Note: the PDK is modified. The flow below ran on ASAP7 with modified .lib files, in which the cells' delays, pin capacitances and power were randomly rescaled. The results are therefore not those of the original ASAP7. The other PDK files (.lef, .gds, wire RC) are unchanged.

--- config.mk ---
export PLATFORM = asap7
export DESIGN_NAME = sfifo_param_flat
export DESIGN_NICKNAME = d
export VERILOG_FILES = /design/src/rtl/sfifo_param_if.sv /design/src/rtl/sfifo_param.sv /design/src/flat_wrapper.sv
export SDC_FILE = /design/constraint.sdc
export NUM_CORES = 1
export LEC_CHECK = 0
export BC_NLDM_LIB_FILES = /design/modified/asap7sc7p5t_AO_RVT_FF_nldm_211120.lib /design/modified/asap7sc7p5t_INVBUF_RVT_FF_nldm_220122.lib /design/modified/asap7sc7p5t_OA_RVT_FF_nldm_211120.lib /design/modified/asap7sc7p5t_SIMPLE_RVT_FF_nldm_211120.lib /design/modified/asap7sc7p5t_SEQ_RVT_FF_nldm_220123.lib
export BUFFER_PORTS_ARGS = -buffer_cell BUFx2_ASAP7_75t_R
export CAP_MARGIN = 0
export CORE_MARGIN = 1
export CORE_UTILIZATION = 30
export CORNER = BC
export CTS_CLUSTER_DIAMETER = 10
export DETAILED_ROUTE_END_ITERATION = 12
export PLACE_DENSITY = 0.53
export SYNTH_ARGS = -nofsm -noshare
export SYNTH_HDL_FRONTEND = slang
export SYNTH_SLANG_ARGS = --single-unit
--- constraint.sdc ---
# times in ps, capacitances in fF
create_clock -name clock -period 660 [get_ports clock]
set_input_delay 66 -clock clock [delete_from_list [all_inputs] [get_ports clock]]
set_output_delay 66 -clock clock [all_outputs]
set_load 2 [all_outputs]
--- src/rtl/sfifo_param_if.sv ---
// Handshake/data bundle between a producer/consumer pair and sfifo_param.
// The master modport is the user side; the slave modport is the FIFO itself.
interface sfifo_param_if #(
  parameter int FIFO_WIDTH = 8,
  parameter int FIFO_BITS  = 4
);
  logic                  flush;
  logic [FIFO_WIDTH-1:0] data_in;
  logic                  write_n;
  logic                  read_n;
  logic [FIFO_WIDTH-1:0] data_out;
  logic                  full;
  logic                  empty;
  logic                  almost_full;
  logic                  almost_empty;
  logic                  overflow;
  logic                  underflow;
  logic [FIFO_BITS:0]    counter;

  modport master (
    output flush, data_in, write_n, read_n,
    input  data_out, full, empty, almost_full, almost_empty, overflow, underflow, counter
  );

  modport slave (
    input  flush, data_in, write_n, read_n,
    output data_out, full, empty, almost_full, almost_empty, overflow, underflow, counter
  );
endinterface

--- src/rtl/sfifo_param.sv ---
// Single-clock FIFO with level flags, sticky overflow/underflow and sync flush; data_out 1 cycle after read,
// or head word shown combinationally when SFIFO_FWFT_EN is defined. Writes when full stall unless paired with a read.
module sfifo_param #(
  parameter int FIFO_WIDTH = 8,
  parameter int FIFO_DEPTH = 16,
  parameter int FIFO_BITS  = 4,
  parameter int AFULL_LVL  = 12,
  parameter int AEMPTY_LVL = 4
) (
  input  logic         clock,
  input  logic         reset,
  sfifo_param_if.slave bus
);

  localparam logic [FIFO_BITS:0] CNT_FULL = (FIFO_BITS + 1)'(FIFO_DEPTH);
  localparam logic [FIFO_BITS:0] CNT_AF   = (FIFO_BITS + 1)'(AFULL_LVL);
  localparam logic [FIFO_BITS:0] CNT_AE   = (FIFO_BITS + 1)'(AEMPTY_LVL);

  logic [FIFO_WIDTH-1:0] mem [FIFO_DEPTH];

  logic [FIFO_BITS-1:0] wr_ptr_q, wr_ptr_d;
  logic [FIFO_BITS-1:0] rd_ptr_q, rd_ptr_d;
  logic [FIFO_BITS:0]   cnt_q, cnt_d;
  logic                 ovf_q, ovf_d;
  logic                 udf_q, udf_d;

  logic wr_req, rd_req, wr_ok, rd_ok, full, empty;

  assign wr_req = ~bus.write_n;
  assign rd_req = ~bus.read_n;
  assign full   = (cnt_q == CNT_FULL);
  assign empty  = (cnt_q == '0);

  // A write at full is still accepted when a read frees the slot in the same edge.
  assign wr_ok = wr_req & (~full | rd_req) & ~bus.flush;
  assign rd_ok = rd_req & ~empty & ~bus.flush;

  always_comb begin
    wr_ptr_d = wr_ptr_q;
    rd_ptr_d = rd_ptr_q;
    cnt_d    = cnt_q;
    ovf_d    = ovf_q;
    udf_d    = udf_q;
    if (bus.flush) begin
      wr_ptr_d = '0;
      rd_ptr_d = '0;
      cnt_d    = '0;
      ovf_d    = 1'b0;
      udf_d    = 1'b0;
    end else begin
      if (wr_ok) wr_ptr_d = wr_ptr_q + 1'b1;
      if (rd_ok) rd_ptr_d = rd_ptr_q + 1'b1;
      case ({wr_ok, rd_ok})
        2'b10:   cnt_d = cnt_q + 1'b1;
        2'b01:   cnt_d = cnt_q - 1'b1;
        default: cnt_d = cnt_q;
      endcase
      if (wr_req & full & ~rd_req) ovf_d = 1'b1;
      if (rd_req & empty)          udf_d = 1'b1;
    end
  end

  always_ff @(posedge clock or posedge reset) begin
    if (reset) begin
      wr_ptr_q <= '0;
      rd_ptr_q <= '0;
      cnt_q    <= '0;
      ovf_q    <= 1'b0;
      udf_q    <= 1'b0;
    end else begin
      wr_ptr_q <= wr_ptr_d;
      rd_ptr_q <= rd_ptr_d;
      cnt_q    <= cnt_d;
      ovf_q    <= ovf_d;
      udf_q    <= udf_d;
    end
  end

  always_ff @(posedge clock) begin
    if (wr_ok) mem[wr_ptr_q] <= bus.data_in;
  end

`ifdef SFIFO_FWFT_EN
  assign bus.data_out = empty ? '0 : mem[rd_ptr_q];
`else
  logic [FIFO_WIDTH-1:0] dout_q, dout_d;

  always_comb begin
    dout_d = dout_q;
    if (rd_ok) dout_d = mem[rd_ptr_q];
  end

  always_ff @(posedge clock or posedge reset) begin
    if (reset) dout_q <= '0;
    else       dout_q <= dout_d;
  end

  assign bus.data_out = dout_q;
`endif

  assign bus.full         = full;
  assign bus.empty        = empty;
  assign bus.almost_full  = (cnt_q >= CNT_AF);
  assign bus.almost_empty = (cnt_q <= CNT_AE);
  assign bus.overflow     = ovf_q;
  assign bus.underflow    = udf_q;
  assign bus.counter      = cnt_q;

endmodule

--- src/flat_wrapper.sv ---
// flat-port wrapper written by rule: the top's interface ports become plain ports
module sfifo_param_flat 
#(
  parameter int FIFO_WIDTH = 8,
  parameter int FIFO_DEPTH = 16,
  parameter int FIFO_BITS  = 4,
  parameter int AFULL_LVL  = 12,
  parameter int AEMPTY_LVL = 4
)
  (clock, reset, bus_flush, bus_data_in, bus_write_n, bus_read_n, bus_data_out, bus_full, bus_empty, bus_almost_full, bus_almost_empty, bus_overflow, bus_underflow, bus_counter);
  sfifo_param_if #(.FIFO_WIDTH(FIFO_WIDTH), .FIFO_BITS(FIFO_BITS)) bus_i ();
  input  logic clock;
  input  logic reset;
  input wire logic [$bits(bus_i.flush)-1:0] bus_flush;
  input wire logic [$bits(bus_i.data_in)-1:0] bus_data_in;
  input wire logic [$bits(bus_i.write_n)-1:0] bus_write_n;
  input wire logic [$bits(bus_i.read_n)-1:0] bus_read_n;
  output wire logic [$bits(bus_i.data_out)-1:0] bus_data_out;
  output wire logic [$bits(bus_i.full)-1:0] bus_full;
  output wire logic [$bits(bus_i.empty)-1:0] bus_empty;
  output wire logic [$bits(bus_i.almost_full)-1:0] bus_almost_full;
  output wire logic [$bits(bus_i.almost_empty)-1:0] bus_almost_empty;
  output wire logic [$bits(bus_i.overflow)-1:0] bus_overflow;
  output wire logic [$bits(bus_i.underflow)-1:0] bus_underflow;
  output wire logic [$bits(bus_i.counter)-1:0] bus_counter;
  assign bus_i.flush = bus_flush;
  assign bus_i.data_in = bus_data_in;
  assign bus_i.write_n = bus_write_n;
  assign bus_i.read_n = bus_read_n;
  assign bus_data_out = bus_i.data_out;
  assign bus_full = bus_i.full;
  assign bus_empty = bus_i.empty;
  assign bus_almost_full = bus_i.almost_full;
  assign bus_almost_empty = bus_i.almost_empty;
  assign bus_overflow = bus_i.overflow;
  assign bus_underflow = bus_i.underflow;
  assign bus_counter = bus_i.counter;
  sfifo_param #(.FIFO_WIDTH(FIFO_WIDTH), .FIFO_DEPTH(FIFO_DEPTH), .FIFO_BITS(FIFO_BITS), .AFULL_LVL(AFULL_LVL), .AEMPTY_LVL(AEMPTY_LVL)) u_core (.clock(clock), .reset(reset), .bus(bus_i));
endmodule
--- asap7_excerpts/config.mk ---
# From asap7/config.mk (excerpt)
# A value set with ?= is a default, which the design's own settings replace.
export DONT_USE_CELLS          = *x1p*_ASAP7* *xp*_ASAP7*
export DONT_USE_CELLS          += SDF* ICG*
export MIN_ROUTING_LAYER       ?= M2
export MIN_CLK_ROUTING_LAYER   ?= M4
export MAX_ROUTING_LAYER       ?= M7
--- asap7_excerpts/tech.lef ---
# From asap7/lef/asap7_tech_1x_201209.lef (excerpt)
LAYER M1
  TYPE ROUTING ;
  DIRECTION VERTICAL ;
  PITCH 0.036 ;
  WIDTH 0.018 ;
END M1
LAYER M2
  TYPE ROUTING ;
  DIRECTION HORIZONTAL ;
  WIDTH 0.018 ;
  PITCH 0.045 0.036 ;
END M2
LAYER M3
  TYPE ROUTING ;
  DIRECTION VERTICAL ;
  PITCH 0.036 ;
  WIDTH 0.018 ;
END M3
LAYER M4
  TYPE ROUTING ;
  DIRECTION HORIZONTAL ;
  PITCH 0.048 ;
  WIDTH 0.024 ;
END M4
LAYER M5
  TYPE ROUTING ;
  DIRECTION VERTICAL ;
  PITCH 0.048 ;
  WIDTH 0.024 ;
END M5
LAYER M6
  TYPE ROUTING ;
  DIRECTION HORIZONTAL ;
  PITCH 0.064 ;
  WIDTH 0.032 ;
END M6
LAYER M7
  TYPE ROUTING ;
  DIRECTION VERTICAL ;
  PITCH 0.064 ;
  WIDTH 0.032 ;
  TYPE ROUTING ;
  DIRECTION VERTICAL ;
END M7
# From asap7/lef/asap7sc7p5t_28_R_1x_220121a.lef (excerpt)
SITE asap7sc7p5t
  CLASS CORE ;
  SIZE 0.054 BY 0.270 ;
END asap7sc7p5t
--- asap7_excerpts/setRC.tcl ---
# From asap7/setRC.tcl (excerpt)
# Resistance in kohm and capacitance in fF, per um of wire. Final timing uses extracted values instead.
set_layer_rc -layer M2 -resistance 4.62311E-02 -capacitance 1.84542E-01
set_layer_rc -layer M3 -resistance 3.63251E-02 -capacitance 1.53955E-01
set_layer_rc -layer M4 -resistance 2.03083E-02 -capacitance 1.89434E-01
set_layer_rc -layer M5 -resistance 1.93005E-02 -capacitance 1.71593E-01
set_layer_rc -layer M6 -resistance 1.18619E-02 -capacitance 1.76146E-01
set_layer_rc -layer M7 -resistance 1.25311E-02 -capacitance 1.47030E-01
set_wire_rc -signal -resistance 3.23151E-02 -capacitance 1.73323E-01
set_wire_rc -clock -resistance 5.13971E-02 -capacitance 1.44549E-01
--- asap7_excerpts/modified/cells.lib ---
/* modified .lib: these are not the original PDK's values */
/* Excerpt of the modified library that the flow read. It holds, for a selection of cell families,
   the type with the most instances after synthesis (run 1). Some cells of the worst setup path
   after layout (run 1) are included. Delay tables are given for some arcs of that path, cut to the
   rows and columns near its slews and loads. Of an arc's conditions, only those that set its delay
   on the path are kept. The other tables are samples, cut to their first index points. Units and
   nominal conditions, the same in each file, are given once. Everything else is left out. */
/* /design/modified/asap7sc7p5t_AO_RVT_FF_nldm_211120.lib (modified) */
library (asap7sc7p5t_AO_RVT_FF_nldm_211120) {
  delay_model : table_lookup;
  capacitive_load_unit (1,ff);
  leakage_power_unit : "1pW";
  time_unit : "1ps";
  voltage_unit : "1V";
  nom_voltage : 0.77;
  lu_table_template (delay_template_7x7_x1) {
    variable_1 : input_net_transition;
    variable_2 : total_output_net_capacitance;
  }
  cell (AO21x1_ASAP7_75t_R) {
    area : 0.08748;
    leakage_power () {
      value : 67.2524;
    }
    pin (Y) {
      direction : output;
      function : "(A1 * A2) + (B)";
      max_capacitance : 46.08;
    }
    pin (A1) {
      direction : input;
      capacitance : 0.471206;
    }
    pin (A2) {
      direction : input;
      capacitance : 0.481971;
    }
    pin (B) {
      direction : input;
      capacitance : 0.482192;
    }
  }
  cell (AO21x2_ASAP7_75t_R) {
    area : 0.10206;
    pin (Y) {
      direction : output;
      function : "(A1 * A2) + (B)";
      max_capacitance : 92.16;
      timing () {
        related_pin : "B";
        timing_sense : positive_unate;
        timing_type : combinational;
        when : "(!A1 * A2)";
        cell_fall (delay_template_7x7_x1) {
          index_1 ("5, 10, 20");
          index_2 ("1.44, 2.88");
          values ( \
            "23.632, 26.8606", \
            "25.0971, 28.3369", \
            "28.0214, 31.2387" \
          );
        }
      }
    }
    pin (A1) {
      direction : input;
      capacitance : 0.470923;
    }
    pin (A2) {
      direction : input;
      capacitance : 0.483024;
    }
    pin (B) {
      direction : input;
      capacitance : 0.483216;
    }
  }
}
/* /design/modified/asap7sc7p5t_INVBUF_RVT_FF_nldm_220122.lib (modified) */
library (asap7sc7p5t_INVBUF_RVT_FF_nldm_211120) {
  lu_table_template (delay_template_7x7_x1) {
    variable_1 : input_net_transition;
    variable_2 : total_output_net_capacitance;
  }
  cell (BUFx2_ASAP7_75t_R) {
    area : 0.0729;
    leakage_power () {
      value : 80.0203;
    }
    pin (Y) {
      direction : output;
      function : "A";
      max_capacitance : 92.16;
      timing () {
        related_pin : "A";
        timing_sense : positive_unate;
        timing_type : combinational;
        cell_rise (delay_template_7x7_x1) {
          index_1 ("5, 10");
          index_2 ("1.44, 2.88, 5.76");
          values ( \
            "14.373, 16.9633, 21.5565", \
            "16.1, 18.6837, 23.2798" \
          );
        }
      }
    }
    pin (A) {
      direction : input;
      capacitance : 0.4097;
    }
  }
  cell (INVx1_ASAP7_75t_R) {
    area : 0.04374;
    leakage_power () {
      value : 26.093;
    }
    pin (Y) {
      direction : output;
      function : "!A";
      max_capacitance : 46.08;
      timing () {
        related_pin : "A";
        timing_sense : negative_unate;
        timing_type : combinational;
        cell_fall (delay_template_7x7_x1) {
          index_1 ("40, 80, 160");
          index_2 ("0.72, 1.44");
          values ( \
            "8.60294, 11.9754", \
            "10.6776, 15.203", \
            "12.9203, 18.9565" \
          );
        }
      }
    }
    pin (A) {
      direction : input;
      capacitance : 0.60167;
    }
  }
}
/* /design/modified/asap7sc7p5t_OA_RVT_FF_nldm_211120.lib (modified) */
library (asap7sc7p5t_OA_RVT_FF_nldm_211120) {
  lu_table_template (delay_template_7x7_x1) {
    variable_1 : input_net_transition;
    variable_2 : total_output_net_capacitance;
  }
  power_lut_template (power_template_7x7_x1) {
    variable_1 : input_transition_time;
    variable_2 : total_output_net_capacitance;
  }
  cell (OA21x2_ASAP7_75t_R) {
    area : 0.10206;
    leakage_power () {
      value : 134.968;
    }
    pin (Y) {
      direction : output;
      function : "(A1 * B) + (A2 * B)";
      max_capacitance : 92.16;
      timing () {
        related_pin : "A1";
        timing_sense : positive_unate;
        timing_type : combinational;
        cell_rise (delay_template_7x7_x1) {
          index_1 ("5, 10, 20");
          index_2 ("1.44, 2.88, 5.76");
          values ( \
            "16.7269, 19.4333, 24.0691", \
            "18.2899, 20.9969, 25.6291", \
            "21.2865, 23.9656, 28.5884" \
          );
        }
      }
      internal_power () {
        related_pin : "B";
        when : "(!A1 * A2)";
        rise_power (power_template_7x7_x1) {
          index_1 ("5, 10, 20");
          index_2 ("1.44, 2.88");
          values ( \
            "0.218889, 0.229019", \
            "0.212941, 0.222399", \
            "0.208147, 0.214914" \
          );
        }
      }
    }
    pin (A1) {
      direction : input;
      capacitance : 0.513236;
    }
    pin (A2) {
      direction : input;
      capacitance : 0.538247;
    }
    pin (B) {
      direction : input;
      capacitance : 0.528146;
    }
  }
}
/* /design/modified/asap7sc7p5t_SIMPLE_RVT_FF_nldm_211120.lib (modified) */
library (asap7sc7p5t_SIMPLE_RVT_FF_nldm_250407) {
  lu_table_template (delay_template_7x7) {
    variable_1 : input_net_transition;
    variable_2 : total_output_net_capacitance;
  }
  power_lut_template (power_template_7x7) {
    variable_1 : input_transition_time;
    variable_2 : total_output_net_capacitance;
  }
  cell (AND2x2_ASAP7_75t_R) {
    area : 0.08748;
    cell_leakage_power : 79.5089;
    leakage_power () {
      value : 79.5089;
    }
    pin (Y) {
      direction : output;
      function : "(A * B)";
      max_capacitance : 92.16;
    }
    pin (A) {
      direction : input;
      capacitance : 0.401524;
    }
    pin (B) {
      direction : input;
      capacitance : 0.409678;
    }
  }
  cell (AND5x1_ASAP7_75t_R) {
    area : 0.11664;
    pin (Y) {
      direction : output;
      function : "(A * B * C * D * E)";
      max_capacitance : 368.64;
      timing () {
        related_pin : "E";
        timing_sense : positive_unate;
        timing_type : combinational;
        cell_rise (delay_template_7x7) {
          index_1 ("40, 80");
          index_2 ("5.76, 11.52");
          values ( \
            "57.5472, 77.3439", \
            "59.9394, 79.9612" \
          );
        }
      }
    }
    pin (A) {
      direction : input;
      capacitance : 0.401705;
    }
    pin (B) {
      direction : input;
      capacitance : 0.369938;
    }
    pin (C) {
      direction : input;
      capacitance : 0.368934;
    }
    pin (D) {
      direction : input;
      capacitance : 0.368706;
    }
    pin (E) {
      direction : input;
      capacitance : 0.397888;
    }
  }
  cell (FAx1_ASAP7_75t_R) {
    area : 0.20412;
    cell_leakage_power : 158.519;
    leakage_power () {
      value : 158.519;
    }
    pin (CON) {
      direction : output;
      function : "(!A * !B) + (!A * !CI) + (!B * !CI)";
      max_capacitance : 46.08;
      timing () {
        related_pin : "CI";
        timing_sense : negative_unate;
        timing_type : combinational;
        when : "(!A * B)";
        cell_rise (delay_template_7x7) {
          index_1 ("10, 20, 40");
          index_2 ("1.44, 2.88, 5.76");
          values ( \
            "25.5782, 35.949, 56.3256", \
            "29.7455, 40.1271, 60.5781", \
            "37.7639, 48.7629, 69.2235" \
          );
        }
      }
    }
    pin (SN) {
      direction : output;
      function : "(A * B * !CI) + (A * !B * CI) + (!A * B * CI) + (!A * !B * !CI)";
      max_capacitance : 46.08;
    }
    pin (A) {
      direction : input;
      capacitance : 1.59376;
    }
    pin (B) {
      direction : input;
      capacitance : 1.74874;
    }
    pin (CI) {
      direction : input;
      capacitance : 1.28801;
    }
  }
  cell (NAND2x1_ASAP7_75t_R) {
    area : 0.08748;
    cell_leakage_power : 83.246;
    leakage_power () {
      value : 83.246;
    }
    pin (Y) {
      direction : output;
      function : "(!A) + (!B)";
      max_capacitance : 46.08;
      timing () {
        related_pin : "A";
        timing_sense : negative_unate;
        timing_type : combinational;
        cell_rise (delay_template_7x7) {
          index_1 ("5, 10");
          index_2 ("0.72, 1.44, 2.88");
          values ( \
            "7.36719, 9.26934, 12.9668", \
            "8.92428, 10.8378, 14.5605" \
          );
        }
      }
      internal_power () {
        related_pin : "B";
        rise_power (power_template_7x7) {
          index_1 ("5, 10, 20");
          index_2 ("0.72, 1.44, 2.88");
          values ( \
            "0.173525, 0.189719, 0.204536", \
            "0.158265, 0.172315, 0.188657", \
            "0.15287, 0.161275, 0.172551" \
          );
        }
      }
    }
    pin (A) {
      direction : input;
      capacitance : 0.992662;
    }
    pin (B) {
      direction : input;
      capacitance : 0.994106;
    }
  }
  cell (NOR2x1_ASAP7_75t_R) {
    area : 0.08748;
    cell_leakage_power : 42.6618;
    leakage_power () {
      value : 42.6618;
    }
    pin (Y) {
      direction : output;
      function : "(!A * !B)";
      max_capacitance : 46.08;
      timing () {
        related_pin : "B";
        timing_sense : negative_unate;
        timing_type : combinational;
        cell_fall (delay_template_7x7) {
          index_1 ("40, 80, 160");
          index_2 ("0.72, 1.44");
          values ( \
            "8.44831, 11.0328", \
            "10.7667, 14.1671", \
            "13.8702, 18.3532" \
          );
        }
      }
    }
    pin (A) {
      direction : input;
      capacitance : 0.958707;
    }
    pin (B) {
      direction : input;
      capacitance : 0.971687;
    }
  }
  cell (NOR3x2_ASAP7_75t_R) {
    area : 0.2916;
    pin (Y) {
      direction : output;
      function : "(!A * !B * !C)";
      max_capacitance : 92.16;
      timing () {
        related_pin : "B";
        timing_sense : negative_unate;
        timing_type : combinational;
        cell_fall (delay_template_7x7) {
          index_1 ("40, 80");
          index_2 ("2.88, 5.76, 11.52");
          values ( \
            "14.3565, 18.0556, 24.1191", \
            "18.7442, 23.4517, 31.3398" \
          );
        }
      }
    }
    pin (A) {
      direction : input;
      capacitance : 2.55241;
    }
    pin (B) {
      direction : input;
      capacitance : 2.49519;
    }
    pin (C) {
      direction : input;
      capacitance : 2.31605;
    }
  }
  cell (OR4x1_ASAP7_75t_R) {
    area : 0.10206;
    cell_leakage_power : 64.8756;
    leakage_power () {
      value : 64.8756;
    }
    pin (Y) {
      direction : output;
      function : "(A) + (B) + (C) + (D)";
      max_capacitance : 46.08;
      timing () {
        related_pin : "A";
        timing_sense : positive_unate;
        timing_type : combinational;
        cell_rise (delay_template_7x7) {
          index_1 ("5, 10, 20");
          index_2 ("0.72, 1.44, 2.88");
          values ( \
            "9.56564, 11.5407, 15.2447", \
            "10.9324, 12.9098, 16.6247", \
            "12.8164, 14.8333, 18.5798" \
          );
        }
      }
    }
    pin (A) {
      direction : input;
      capacitance : 0.492698;
    }
    pin (B) {
      direction : input;
      capacitance : 0.460234;
    }
    pin (C) {
      direction : input;
      capacitance : 0.459251;
    }
    pin (D) {
      direction : input;
      capacitance : 0.472832;
    }
  }
  cell (TIEHIx1_ASAP7_75t_R) {
    area : 0.04374;
    cell_leakage_power : 1.25403;
    leakage_power () {
      value : 1.25403;
    }
    pin (H) {
      direction : output;
      function : "1";
    }
  }
  cell (XNOR2x2_ASAP7_75t_R) {
    area : 0.16038;
    cell_leakage_power : 143.559;
    leakage_power () {
      value : 143.559;
    }
    pin (Y) {
      direction : output;
      function : "(A * B) + (!A * !B)";
      max_capacitance : 92.16;
      timing () {
        related_pin : "A";
        timing_sense : non_unate;
        timing_type : combinational;
        cell_rise (delay_template_7x7) {
          index_1 ("5, 10");
          index_2 ("1.44, 2.88");
          values ( \
            "17.4177, 19.3223", \
            "18.3882, 20.2973" \
          );
        }
      }
    }
    pin (A) {
      direction : input;
      capacitance : 0.930726;
    }
    pin (B) {
      direction : input;
      capacitance : 0.872332;
    }
  }
}
/* /design/modified/asap7sc7p5t_SEQ_RVT_FF_nldm_220123.lib (modified) */
library (asap7sc7p5t_SEQ_RVT_FF_nldm_220123) {
  lu_table_template (delay_template_7x7) {
    variable_1 : input_net_transition;
    variable_2 : total_output_net_capacitance;
  }
  power_lut_template (passive_power_template_7x1) {
    variable_1 : input_transition_time;
  }
  cell (DFFASRHQNx1_ASAP7_75t_R) {
    area : 0.37908;
    pin (QN) {
      direction : output;
      function : "IQN";
      max_capacitance : 46.08;
      timing () {
        related_pin : "CLK";
        timing_sense : non_unate;
        timing_type : rising_edge;
        cell_rise (delay_template_7x7) {
          index_1 ("10, 20");
          index_2 ("2.88, 5.76, 11.52");
          values ( \
            "47.3551, 56.9343, 73.2693", \
            "50.0357, 59.6179, 75.9468" \
          );
        }
      }
    }
    pin (CLK) {
      direction : input;
      capacitance : 0.412585;
    }
    pin (D) {
      direction : input;
      capacitance : 0.511212;
    }
    pin (RESETN) {
      direction : input;
      capacitance : 0.658385;
    }
    pin (SETN) {
      direction : input;
      capacitance : 0.954857;
    }
    ff (IQN,IQNN) {
      clear : "!SETN";
      clocked_on : "CLK";
      next_state : "!D";
      preset : "!RESETN";
    }
  }
  cell (DFFHQNx1_ASAP7_75t_R) {
    area : 0.2916;
    leakage_power () {
      value : 128.093;
    }
    pin (QN) {
      direction : output;
      function : "IQN";
      max_capacitance : 46.08;
    }
    pin (CLK) {
      direction : input;
      capacitance : 0.428048;
      internal_power () {
        when : "(!D * !QN)";
        fall_power (passive_power_template_7x1) {
          index_1 ("5, 10");
          values ( \
            "0.46716, 0.463389" \
          );
        }
      }
    }
    pin (D) {
      direction : input;
      capacitance : 0.509507;
    }
    ff (IQN,IQNN) {
      clocked_on : "CLK";
      next_state : "!D";
    }
  }
}
The following results are with the modified .lib, not the original.
* After elaboration in Yosys (flattened, before gate mapping) *
Memory sizes are Yosys's and may differ from the RTL's. A register that Yosys moved wholly into a read port is not among the register bits.
Cells that the tools add are included.

cells by class
  $add $sub $neg = 4
  $lt $le $gt $ge = 2
  eq/ne operators = 3
  multiplexer cells = 12
  bitwise operators = 13
  reduce and logical (&&, ||, !) cells = 6

operators by type and width
  cell                   number
  $mux W4                4
  $pmux W5 S2            1
  $add A4 B1 Y4 const B  2
  $reduce_bool A2 Y1     4
  $and A1 B1 Y1          7
  $mux W1                6
  $add A5 B1 Y5 const B  1
  $eq A5 B5 Y1 const B   1
  $ge A5 B4 Y1 const B   1
  $le A5 B3 Y1 const B   1
  $logic_not A5 Y1       1
  $mux W5                1
  $not A1 Y1             5
  $sub A5 B1 Y5 const B  1
  $reduce_bool A3 Y1     1
  $eq A2 B1 Y1 const B   1
  $eq A2 B2 Y1 const B   1
  $or A1 B1 Y1           1

storage, ports and cells
  register bits = 15
  RAM bits = 128
  bits of input ports = 13
  output and inout port bits = 19
  memories = 1

memory list
  memory      depth  width  rd ports  clocked after Yosys merged registers in  wr ports  line               source
  u_core.mem  16     8      1         1                                        1         sfifo_param.sv:19  logic [FIFO_WIDTH-1:0] mem [FIFO_DEPTH];

* Logic depth before layout (Yosys ltp) *
Gate-level depths: netlist (run 1).

  depth after elaboration = 8
  depth in mapped cells = 11

* Worst setup path after synthesis (run 1) *
Ideal clock, no wire load.

  kind = register -> register
  from = register u_core.cnt_q[3], in the netlist u_core.bus.counter[3]
  to = register u_core.cnt_q[3], in the netlist u_core.bus.counter[3]
  arrival time = 288.2 ps
  required time = 654.5 ps
  path slack = 366.3 ps
  cell stages (with the launch flop) = 12
  cells stage by stage = DFFASRHQNx1 > BUFx6f > AND5x1 > BUFx6f > NOR3x2 > FAx1 > INVx1 > FAx1 > NOR2x1 > AO32x1 > AO32x1 > AO21x2

RTL lines
  what                                                 line                source
  start: declaration                                   sfifo_param.sv:23   logic [FIFO_BITS:0] cnt_q, cnt_d;
  start signal: assignment                             sfifo_param.sv:73   cnt_q <= cnt_d;
  $logic_not A5 Y1 *                                   sfifo_param.sv:32   assign empty = (cnt_q == '0);
  net bus_empty                                        flat_wrapper.sv:20  output wire logic [$bits(bus_i.empty)-1:0] bus_empty;
  $not A1 Y1 *                                         sfifo_param.sv:36   assign rd_ok = rd_req & ~empty & ~bus.flush;
  $and A1 B1 Y1 * (2 in series)                        sfifo_param.sv:36
  $eq A2 B1 Y1 / $eq A2 B2 Y1 (equally long branches)  sfifo_param.sv:53   case ({wr_ok, rd_ok})
  $pmux W5 S2                                          sfifo_param.sv:53
  $mux W5                                              sfifo_param.sv:44   if (bus.flush) begin

The timed path passes the listed nets; every way through them passes the cells marked *.
A chain may end at the register's enable or synchronous reset.

* Worst setup path in the final report (run 1) *
  from = register u_core.cnt_q[3], in the netlist u_core.bus.counter[3]
  to = register u_core.cnt_q[3], in the netlist u_core.bus.counter[3]

between the ends
  longest elaborated chain between the ends = 8

RTL lines
  what                                                 line               source
  $eq A5 B5 Y1                                         sfifo_param.sv:31  assign full = (cnt_q == CNT_FULL);
  $not A1 Y1                                           sfifo_param.sv:35  assign wr_ok = wr_req & (~full | rd_req) & ~bus.flush;
  $or A1 B1 Y1                                         sfifo_param.sv:35
  $and A1 B1 Y1 (2 in series)                          sfifo_param.sv:35
  $eq A2 B1 Y1 / $eq A2 B2 Y1 (equally long branches)  sfifo_param.sv:53
  $pmux W5 S2                                          sfifo_param.sv:53
  $mux W5                                              sfifo_param.sv:44

Several ways; a longest one is shown, not always the timed one.

* Use of the excerpt's cells after synthesis (run 1) *
instances and area
  library cell                   number  area of all instances (sq um)
  NAND2x1                        152     13.297
  DFFHQNx1                       128     37.325
  OA21x2                         92      9.390
  AND2x2                         56      4.899
  AO21x1                         56      4.899
  INVx1                          49      2.143
  BUFx2                          43      3.135
  DFFASRHQNx1                    23      8.719
  OR4x1                          12      1.225
  NOR2x1                         7       0.612
  XNOR2x2                        5       0.802
  FAx1                           2       0.408
  AND5x1                         2       0.233
  NOR3x2                         1       0.292
  AO21x2                         1       0.102
  TIEHIx1                        1       0.044
  types not in the excerpt (26)  192     22.891
  all cells                      822     110.414

* Worst setup path after layout (run 1), arc by arc *
Loads are pin plus wire capacitance. Wire resistance can move a delay away from a plain table lookup.

launch
  kind = register -> register
  launch clock arrival = 62.3 ps

arcs
  library cell  pins       edges         input wire delay (ps)  input transition (ps)  fanout  load (fF)  arc delay (ps)
  DFFASRHQNx1   CLK -> QN  rise -> rise  0.0                    12.0                   9       6.25       58.6
  AND5x1        E -> Y     rise -> rise  0.8                    47.2                   8       7.10       62.1
  NOR3x2        B -> Y     rise -> fall  1.0                    62.8                   5       5.32       20.3
  FAx1          CI -> CON  fall -> rise  0.4                    23.0                   3       1.83       33.7
  INVx1         A -> Y     rise -> fall  0.1                    50.8                   1       1.33       12.2
  FAx1          CI -> CON  fall -> rise  0.1                    15.7                   3       2.35       34.5
  NOR2x1        B -> Y     rise -> fall  0.0                    57.8                   2       1.35       12.0
  AO32x1        A3 -> Y    fall -> fall  0.1                    14.3                   1       0.47       30.1
  AO32x1        A3 -> Y    fall -> fall  0.0                    10.5                   1       0.51       29.1
  AO21x2        B -> Y     fall -> fall  0.0                    12.0                   1       0.60       23.8

at the end point
  arrival time = 381.4 ps
  required time = 719.5 ps
  path slack = 338.1 ps

The following results are with the modified .lib, not the original.
==> metrics.md, run 1 <==
| Metric | Value |
|---|---|
| Worst setup SP type | `flip-flop` |
| RSZ-0062 raised after global routing | `false` |
| HPWL after detailed placement | `1.45 mm` |
| Seq/Total Area, Yosys | `41.7%` |
| Sequential Area | `46.0 µm²` |
| 1st-pass router iterations | `4` |
| Total track usage | `6.25%` |
| Non-filler cells, final | `963` |
| Post-synth ARST share | `15.2%` |
| Max_slew headroom | `31.0%` |
| Final Setup Violations | `0` |
| # nets final | `826` |
| Crit Path Category | `flip-flop to flip-flop` |
| Total die area | `449 µm²` |
| Max incr delay on CP | `62 ps` |
| Area growth syn-to-layout | `3.66%` |
| Clock root buffer | `BUFx4` |
| Fin Clk Skew | `4.51 ps` |
| DR iter-0 viols | `99` |
| P_leak | `69.1 nW` |
| Syn Inst Count | `822` |
| Residual DRC count | `0` |
| Required time of the critical path | `720 ps` |
| CP Capture Type | `flip-flop` |
| Status | `complete, no violations` |
| Final critical-path share of the clock period | `48.8%` |
| RePlAce Congestion | `0.551` |
| Length of routed wiring on M2 | `1.03 mm` |
| Max-cap violations | `0` |
| Core area | `361 µm²` |
| CTS tree | `built` |
| Total number of vias | `6,944` |
| Die H | `21.2 µm` |
| Post-CTS resize count | `0` |
| Final min period | `322 ps` |
| Worst Path Buf+Inv | `1` |
| YS warnings | `1` |
| Fmax | `3110 MHz` |
| Worst-margin pin slew | `221 ps` |
| Unique masters post-synth | `42` |
| Power, Total | `800 µW` |
| Die W | `21.2 µm` |
| Largest net degree at the start of global routing | `77` |
| H-tree Lvls | `4` |
| IO Pins | `32` |
| Final Hold Vio Count | `0` |
| CTS Buf Count | `17` |
| Peak supply drop | `1.60 mV` |
| WHS | `29.7 ps` |
| Antenna viol nets, final | `0` |
| Row count | `70` |
| Number of global-route vias before repair | `6,261` |
| Fillers | `1,694` |
| WL M4 | `121 µm` |
| Worst endpoint data arrival time | `381 ps` |
| Clk slew on worst S/H paths | `12 ps` |
| Clk sinks | `151` |
| Multi-input gate area | `53.9 µm²` |
| Drt via density | `7.21` |
| First-pass GRT wire length | `3.49 mm` |
| CTS Buffer Depth | `2` |
| Mapped Avg Cell Area | `0.134 µm²` |
| Share of cells above drive strength 1 | `32.1%` |
| Post-synth top flop | `DFFHQNx1` |
| Overflow after GRT | `0` |
| Final wirelength | `2.28 mm` |
| Placed cells | `932` |
| CTS Hold Bufs | `0` |
| CP max FO | `9` |
| PortBufs | `31` |
| Hold Path Class | `primary input to flip-flop` |
| Initial Util | `30.6%` |
| TNS Setup | `0 ps` |
| M3 wire length | `1.09 mm` |
| Number of diodes | `0` |
| Syn Std Cell Area | `110 µm²` |
| Crit-path slowest cell | `AND5x1` |
| Max Slew Vio Count | `0` |
| CP top delay family | `simple AND/OR/NAND/NOR gates` |
| Crit-path cells | `AND5x1 -> NOR3x2 -> FAx1 -> INVx1 -> FAx1 -> NOR2x1 -> AO32x1 -> AO32x1 -> AO21x2` |
| Pwr/cell area | `6990 mW/mm²` |
| Worst-skew pair later-pin latency | `64 ps` |
| Synthesized flop and latch total | `151` |
| Per-cell routed wire length | `2.36 µm` |
| Post-layout util | `31.7%` |
| Postcts setup bufs | `0` |
[Yosys cell counts (4+ instances only)]
| cell | n | share of area [%] |
|---|---|---|
| DFFASRHQNx1 | 23 | 7.9 |
| AO21x1 | 56 | 4.4 |
| BUFx6f | 15 | 2.0 |
| BUFx2 | 43 | 2.8 |
| AO221x1 | 8 | 1.1 |
| DFFHQNx1 | 128 | 34 |
| AO32x1 | 4 | 0.42 |
| OR4x1 | 12 | 1.1 |
| OR3x1 | 9 | 0.71 |
| AND4x1 | 5 | 0.46 |
| AND3x1 | 15 | 1.2 |
| INVx1 | 49 | 1.9 |
| BUFx4f | 7 | 0.74 |
| OA211x2 | 20 | 2.1 |
| AO221x2 | 6 | 0.87 |
| NAND2x1 | 152 | 12 |
| AND2x2 | 56 | 4.4 |
| XNOR2x2 | 5 | 0.73 |
| OAI22x1 | 8 | 1.1 |
| NOR2x1 | 7 | 0.55 |
| OAI21x1 | 44 | 4.6 |
| OA21x2 | 92 | 8.5 |
| BUFx8 | 4 | 0.63 |
| BUFx3 | 16 | 1.3 |
| OR2x2 | 10 | 0.79 |
| AOI22x1 | 7 | 0.92 |
[area by class of cell]
class / instances / area share, %
sequential: 151 / 40.2
tie: 23 / 0.879
timing repair buffer: 33 / 2.13
clock inverter: 14 / 1.25
inverter: 49 / 1.87
clock buffer: 17 / 2.94
tap: 140 / 3.57
multi-input combinational: 536 / 47.1
[flip-flops by register name, indices dropped and copies added (netlist names)]
name and flops:
u_core.rd_ptr_q 4, u_core.bus.counter 5, u_core.bus.overflow 1, u_core.mem 128, u_core.bus.data_out 8, u_core.bus.underflow 1, u_core.wr_ptr_q 4
[worst register-to-register path: cells and delay by family (launching register included)]
family | cells | stage delay, ps
fa+ha+maj | 2 | 69
simple gates | 3 | 96
flops | 1 | 59
buf+inv | 1 | 12
compound gates | 3 | 83
[placed cells by master, fill, tap and decap left out, types with 9 or more instances in the layout]
cell type / count
AND2x2: 56
AND3x1: 15
AO21x1: 56
BUFx10: 16
BUFx2: 31
DFFASRHQNx1: 23
DFFHQNx1: 128
INVx1: 49
NAND2x1: 152
OA211x2: 20
OA21x2: 92
OAI21x1: 44
OR2x2: 10
OR3x1: 9
OR4x1: 12
TIEHIx1: 23
[through the flow]
step | cell area (µm²) | worst slack [ps]
5_1_grt | 114 | 327
3_3_place_gp | 110 | 339
6_report | 114 | 338
2_1_floorplan | 111 | 366
4_1_cts | 114 | 339
3_5_place_dp | 110 | 338
[report_power, final]
part	internal (mW)	switching, mW
Combinational	0.125	0.138
Sequential	0.271	0.0403
Clock	0.0962	0.129
[path summary, 6_finish.rpt]
| check | start | end | slack, ps | cells after the start |
|---|---|---|---|---|
| setup / recovery | u_core.bus.counter[3] | u_core.bus.counter[3] | 338 | 9 |
| hold / removal | bus_flush | u_core.rd_ptr_q[1] | 30 | 2 |
| setup reg to reg | u_core.bus.counter[3] | u_core.bus.counter[3] | 338 | 9 |
| hold reg to reg | u_core.mem[2][7] | u_core.mem[2][7] | 33 | 1 |
| max in group asynchronous | reset | u_core.bus.data_out[0] | 603 | 2 |
| min in group asynchronous | reset | u_core.bus.counter[4] | 33 | 2 |
[per-layer routing]
layer	GRT usage [%]	vias up	part of all wire [%]
M7	0	-	0.044
M4	1.61	29	5.3
M6	0	2	0
M5	1.17	2	1.2
M3	12.4	248	48
M2	15.1	3968	45
M1	-	2695	-
[kinds of logic after synthesis]
| kind of cell | Yosys count | synth area share (%) |
|---|---|---|
| xor gates and xnor gates | 6 | 0.872 |
| and+or+nand+nor | 279 | 22.9 |
| buffers and inverters | 134 | 9.40 |
| adders and majority gates | 2 | 0.370 |
| DFF | 151 | 41.7 |
| other | 1 | 0.0396 |
| AOI/OAI and AO/OA | 249 | 24.7 |
Note: power is estimated with default switching activity, not from simulation.
==> run 2, diff against run 1 <==
==> constraint.sdc (replaced) <==
# times in ps, capacitances in fF
create_clock -name clock -period 299 [get_ports clock]
set_input_delay 29.9 -clock clock [delete_from_list [all_inputs] [get_ports clock]]
set_output_delay 29.9 -clock clock [all_outputs]
set_load 2 [all_outputs]
The following results are with the modified .lib, not the original.
==> run 2 against run 1 <==
Net effect:
- clock-buffer cell count unchanged
- maximum frequency grew 11%
- combinational power rose by 130%
- critical path depth unchanged
- utilization rose by 0.75 points
- sequential power grew 120%
- hold slack lost 24 ps
- wire length is 1.6% higher
- sequential share of layout area shrank 0.93 points
- final cell count is 1.9% higher
- critical endpoint unchanged
==> metrics.md, run 2 (synthesis results as in run 1) <==
| Metric | Value |
|---|---|
| Core area | `361 µm² (unchanged)` |
| Max_slew headroom | `61.4% (+30 points)` |
| Area growth syn-to-layout | `6.10%` |
| Final min period | `291 ps (-30.7 ps)` |
| Hold Path Class | `primary input to async pin` |
| Drt via density | `7.21 (about the same)` |
| CTS tree | `built` |
| Required time of the critical path | `356 ps (-363 ps)` |
| 1st-pass router iterations | `4 (unchanged)` |
| Fmax | `3430 MHz (+11%)` |
| PortBufs | `31 (unchanged)` |
| Per-cell routed wire length | `2.36 µm (-0.28%)` |
| Largest net degree at the start of global routing | `55 (-29%)` |
| Total track usage | `6.26% (+0.013 points)` |
| Fin Clk Skew | `5.05 ps (+0.533 ps)` |
| CP max FO | `5 (-4)` |
| Commonest cells after routing, fill and taps aside | `152 x NAND2x1, 128 x DFFHQNx1, 92 x OA21x2` |
| Share of cells above drive strength 1 | `33.5% (+1.5 points)` |
| IO Pins | `32 (unchanged)` |
| HPWL after detailed placement | `1.50 mm (+3.6%)` |
| CP Capture Type | `flip-flop` |
| Final critical-path share of the clock period | `97.4% (+49 points)` |
| Crit-path slowest cell | `DFFASRHQNx1` |
| First-pass GRT wire length | `3.49 mm (+0.23%)` |
| CTS Buf Count | `17 (unchanged)` |
| Max incr delay on CP | `48 ps (-14 ps)` |
| Worst-margin pin slew | `124 ps (-97.2 ps)` |
| Power, Total | `1.81 mW (+130%)` |
| Post-CTS resize count | `0 (unchanged)` |
| Pwr/cell area | `15,500 mW/mm² (+120%)` |
| Crit Path Category | `flip-flop to flip-flop` |
| Status | `complete, no violations` |
| Largest register FFs | `128 (unchanged)` |
| DR iter-0 viols | `108 (+9.1%)` |
| Most common cell after layout, fill and taps aside | `NAND2x1` |
| Worst-skew pair later-pin latency | `65 ps (about the same)` |
| Clock root buffer | `BUFx4` |
| H-tree Lvls | `4 (unchanged)` |
| Final wirelength | `2.31 mm (+1.6%)` |
| Overflow after GRT | `0 (unchanged)` |
| Max-cap violations | `0 (unchanged)` |
| Number of diodes | `0 (unchanged)` |
| Antenna viol nets, final | `0 (unchanged)` |
| Clk slew on worst S/H paths | `14 ps (+2 ps)` |
| Worst slack, placed | `12.4 ps (-325 ps)` |
| Worst setup SP type | `flip-flop` |
| Total die area | `449 µm² (unchanged)` |
| Most flops, register | `u_core.mem` |
| Final Setup Violations | `0 (unchanged)` |
| Row count | `70 (unchanged)` |
| Die H | `21.2 µm (unchanged)` |
| RePlAce Congestion | `0.572 (+3.8%)` |
| Die W | `21.2 µm (unchanged)` |
| Peak supply drop | `5.45 mV (+240%)` |
| Fillers | `1,712 (+1.1%)` |
| Final Hold Vio Count | `0 (unchanged)` |
| Fin worst setup slack | `7.84 ps (-330 ps)` |
| Total number of vias | `7,070 (+1.8%)` |
| CTS Buffer Depth | `2 (unchanged)` |
| P_leak | `70.9 nW (+2.5%)` |
| # nets final | `843 (+2.1%)` |
| Number of global-route vias before repair | `6,128 (-2.1%)` |
| Worst endpoint data arrival time | `348 ps (-33 ps)` |
| Max Slew Vio Count | `0 (unchanged)` |
| Residual DRC count | `0 (unchanged)` |
| Initial Util | `30.6% (unchanged)` |
| Crit-path cells | `AND5x1 -> NOR3x2 -> FAx1 -> INVx1 -> FAx1 -> NOR2x1 -> AO32x1 -> AO32x1 -> AO21x2` |
| Clk sinks | `151 (unchanged)` |
run 2: cell types whose count changed in the layout (fill, tap and decap cells not counted):
cell / delta
INVx4: -2
BUFx6f: +1
INVx6: -1
BUFx3: +14
CKINVDCx6p67: +2
INVx2: -3
CKINVDCx5p33: +2
BUFx2: +2
INVx5: +3
run 2: worst paths after layout:
check | startpoint | end | slack [ps] | depth (start not counted)
worst max register to register | u_core.bus.counter[0] | u_core.bus.counter[3] | 8 | 9
min in group clock | bus_data_in[5] | u_core.mem[4][5] | 6 | 2
worst min register to register | u_core.mem[2][1] | u_core.mem[2][1] | 33 | 1
max in group asynchronous | reset | u_core.bus.data_out[7] | 265 | 3
worst min-delay path | reset | u_core.bus.overflow | 6 | 3
worst max-delay path | u_core.bus.counter[0] | u_core.bus.counter[3] | 8 | 9
run 2: stage by stage:
stage,utilization [%],hold slack (ps),std cells,instance area [µm²],TNS [ps]
finish,32.4,5.97,981,117,0
global route,32.4,3.90,981,117,-0.502
CTS,32.4,4.54,980,117,0
detailed placement,30.7,33.1,946,111,0
global placement,30.7,32.8,946,111,0
floorplan,-,32.0,844,111,0
run 2: report_power, final:
group          leakage (nW)  internal (mW)  switching [mW]
registers              16.8          0.598          0.0840
logic                  50.2          0.285           0.316
clock network          3.95          0.220           0.312
total                  70.9           1.10           0.712
run 2: area by class of cell:
cell class	instances	area [µm²]	area share, %
clock inverters	15	2.61	2.23
repair buffers	50	3.95	3.37
well taps	140	4.08	3.48
multi-input cells	536	53.9	46.0
inverters	49	2.14	1.83
clock buffers	17	3.37	2.87
tie cells	23	1.01	0.859
flip-flops and latches	151	46.0	39.3
run 2: critical path, delay by kind of cell, from the launching register on:
family,cells,cell delay (ps)
flip-flops,1,48
AND/OR/NAND/NOR,3,75
adder cells (fa/ha/maj),2,65
AO/OA/AOI/OAI,3,83
buffers and inverters,1,14
run 2: repair_timing:
action	CTS	global route
endpoints found under the setup margin	0	1
hold buffers	2	0
setup buffers	0	1
endpoints found under the hold margin	24	0
run 2: layer usage:
layer | part of all wire (%) | GRT usage (%) | vias to the layer above | routed length [µm]
M7 | 0 | 0 | - | 0
M5 | 1.2 | 1.18 | 2 | 28
M4 | 5.3 | 1.42 | 28 | 123
M3 | 47 | 12.1 | 270 | 1100
M2 | 46 | 15.8 | 4040 | 1070
M6 | 0 | 0 | 0 | 0
M1 | - | - | 2730 | -
==> run 3, diff against run 2 <==
--- a/config.mk
+++ b/config.mk
@@ -8,12 +8,14 @@
 export BC_NLDM_LIB_FILES = /design/modified/asap7sc7p5t_AO_RVT_FF_nldm_211120.lib /design/modified/asap7sc7p5t_INVBUF_RVT_FF_nldm_220122.lib /design/modified/asap7sc7p5t_OA_RVT_FF_nldm_211120.lib /design/modified/asap7sc7p5t_SIMPLE_RVT_FF_nldm_211120.lib /design/modified/asap7sc7p5t_SEQ_RVT_FF_nldm_220123.lib
 export BUFFER_PORTS_ARGS = -buffer_cell BUFx2_ASAP7_75t_R
 export CAP_MARGIN = 0
+export CELL_PAD_IN_SITES_DETAIL_PLACEMENT = 0
+export CELL_PAD_IN_SITES_GLOBAL_PLACEMENT = 2
 export CORE_MARGIN = 1
 export CORE_UTILIZATION = 30
 export CORNER = BC
 export CTS_CLUSTER_DIAMETER = 10
 export DETAILED_ROUTE_END_ITERATION = 12
-export PLACE_DENSITY = 0.53
+export PLACE_DENSITY = 0.68
 export SYNTH_ARGS = -nofsm -noshare
 export SYNTH_HDL_FRONTEND = slang
 export SYNTH_SLANG_ARGS = --single-unit
The following results are with the modified .lib, not the original.
==> run 3 against run 2 <==
Net effect:
- via count fell by 0.98%
- final cell count did not move
- maximum frequency rose by 1.1%
- first-iteration DRC count rose by 47%
- sequential cell count did not move
- total power fell by 1.9%
- clock skew fell by 0.86 ps
- critical path type unchanged
==> metrics.md, run 3 (synthesis results as in run 1) <==
| Metric | Value |
|---|---|
| Hold Path Class | `primary input to flip-flop` |
| CTS Buf Count | `17 (unchanged)` |
| Commonest cells after routing, fill and taps aside | `152 x NAND2x1, 128 x DFFHQNx1, 92 x OA21x2` |
| H-tree Lvls | `4 (unchanged)` |
| Die H | `21.2 µm (unchanged)` |
| Final Setup Violations | `0 (unchanged)` |
| Residual DRC count | `0 (unchanged)` |
| CP max FO | `5 (unchanged)` |
| TNS Setup | `0 ps (unchanged)` |
| Largest net degree at the start of global routing | `50 (-9.1%)` |
| Max incr delay on CP | `47 ps (about the same)` |
| Worst endpoint data arrival time | `348 ps (about the same)` |
| Fin Clk Skew | `4.18 ps (-0.864 ps)` |
| DR iter-0 viols | `159 (+47%)` |
| CP top delay family | `compound AO/OA/AOI/OAI gates` |
| Total number of vias | `7,001 (-0.98%)` |
| Die W | `21.2 µm (unchanged)` |
| Final wirelength | `2.38 mm (+2.8%)` |
| First-pass GRT wire length | `3.58 mm (+2.4%)` |
| Crit Path Category | `flip-flop to flip-flop` |
| Area growth syn-to-layout | `4.93%` |
| # nets final | `844 (+0.12%)` |
| Final Hold Vio Count | `0 (unchanged)` |
| Clk sinks | `151 (unchanged)` |
| Worst-skew pair later-pin latency | `64 ps (about the same)` |
| Worst Path Buf+Inv | `1 (unchanged)` |
| Most flops, register | `u_core.mem` |
| Total track usage | `6.48% (+0.22 points)` |
| Total die area | `449 µm² (unchanged)` |
| M3 wire length | `1.11 mm (+1.6%)` |
| Core area | `361 µm² (unchanged)` |
| Max_slew headroom | `63.7% (+2.3 points)` |
| CP Capture Type | `flip-flop` |
| RSZ-0062 raised after global routing | `false` |
| Crit-path cells | `AND5x1 -> NOR3x2 -> FAx1 -> INVx1 -> FAx1 -> NOR2x1 -> AO32x1 -> AO32x1 -> AO21x2` |
| Clk slew on worst S/H paths | `13 ps (about the same)` |
| 1st-pass router iterations | `3 (-1)` |
| Row count | `70 (unchanged)` |
| PortBufs | `31 (unchanged)` |
| Fillers | `1,737 (+1.5%)` |
| Largest register FFs | `128 (unchanged)` |
| CTS Buffer Depth | `2 (unchanged)` |
| RePlAce Congestion | `0.572 (about the same)` |
| Fmax | `3470 MHz (+1.1%)` |
| Initial Util | `30.6% (unchanged)` |
| Multi-input gate area | `53.9 µm² (unchanged)` |
| Postcts setup bufs | `0 (unchanged)` |
| Worst-margin pin slew | `116 ps (-7.52 ps)` |
| Crit-path slowest cell | `AND5x1` |
| Per-cell routed wire length | `2.42 µm (+2.8%)` |
| WL M4 | `99 µm (-20%)` |
| Post-CTS resize count | `0 (unchanged)` |
| Final critical-path share of the clock period | `96.3% (-1.0 points)` |
| Max Slew Vio Count | `0 (unchanged)` |
| Pwr/cell area | `15,400 mW/mm² (-0.85%)` |
| Most common cell after layout, fill and taps aside | `NAND2x1` |
| IO Pins | `32 (unchanged)` |
| Length of routed wiring on M2 | `1.13 mm (+6.4%)` |
| Power, Total | `1.78 mW (-1.9%)` |
| CTS tree | `built` |
| Status | `complete, no violations` |
| HPWL after detailed placement | `1.55 mm (+3.0%)` |
| Drt via density | `7.14 (-0.98%)` |
| Clock root buffer | `BUFx4` |
| Final min period | `288 ps (-3.11 ps)` |
| Max-cap violations | `0 (unchanged)` |
| Peak supply drop | `3.45 mV (-37%)` |
| CTS Hold Bufs | `2 (unchanged)` |
| Overflow after GRT | `0 (unchanged)` |
| Worst setup SP type | `flip-flop` |
| P_leak | `70.7 nW (-0.31%)` |
| Number of diodes | `0 (unchanged)` |
| Antenna viol nets, final | `0 (unchanged)` |
| Number of global-route vias before repair | `6,156 (+0.46%)` |
| Sequential Area | `46.0 µm² (unchanged)` |
| Required time of the critical path | `359 ps (+3 ps)` |
| Share of cells above drive strength 1 | `33.5% (unchanged)` |
## run 3: area by class of cell
type	instances	area share, %
sequential	151	39.7
clock buffer	20	3.18
timing repair buffer	51	3.49
inverter	49	1.85
multi-input combinational	536	46.6
tap	140	3.52
tie	23	0.868
clock inverter	11	0.780
## run 3: power by group
part	switching (mW)	leakage [nW]	internal (mW)
sequential	0.0877	16.8	0.598
combinational	0.314	50.2	0.286
clock	0.272	3.69	0.222
## run 3: final timing paths
| check | start | to | slack, ps | depth (start not counted) |
|---|---|---|---|---|
| worst max-delay path | u_core.bus.counter[1] | u_core.bus.counter[3] | 11 | 9 |
| worst min-delay path | bus_data_in[0] | u_core.mem[8][0] | 6 | 2 |
| worst max register to register | u_core.bus.counter[1] | u_core.bus.counter[3] | 11 | 9 |
| worst min register to register | u_core.mem[10][3] | u_core.mem[10][3] | 33 | 1 |
| max in group asynchronous | reset | u_core.rd_ptr_q[3] | 268 | 3 |
| min in group asynchronous | reset | u_core.bus.data_out[2] | 7 | 3 |
## run 3: metal layers
metal | vias to the layer above | track usage, % | part of all wire (%)
M1 | 2731 | - | -
M4 | 28 | 1.36 | 4.2
M3 | 202 | 12.3 | 47
M6 | 0 | 0 | 0
M7 | - | 0 | 0
M5 | 0 | 1.42 | 1.3
M2 | 4040 | 16.5 | 48
## run 3: through the flow
step                      cell area, µm²  util, %  hold slack, ps  setup slack, ps  std cells
after floorplan                      111        -            32.0             5.33        844
after global placement               111     30.8            32.9             16.2        948
after detailed placement             111     30.8            33.1             13.9        948
after CTS                            116     32.1            2.87             12.7        981
after global routing                 116     32.1            2.75           0.0626        981
final                                116     32.1            5.90             10.9        981
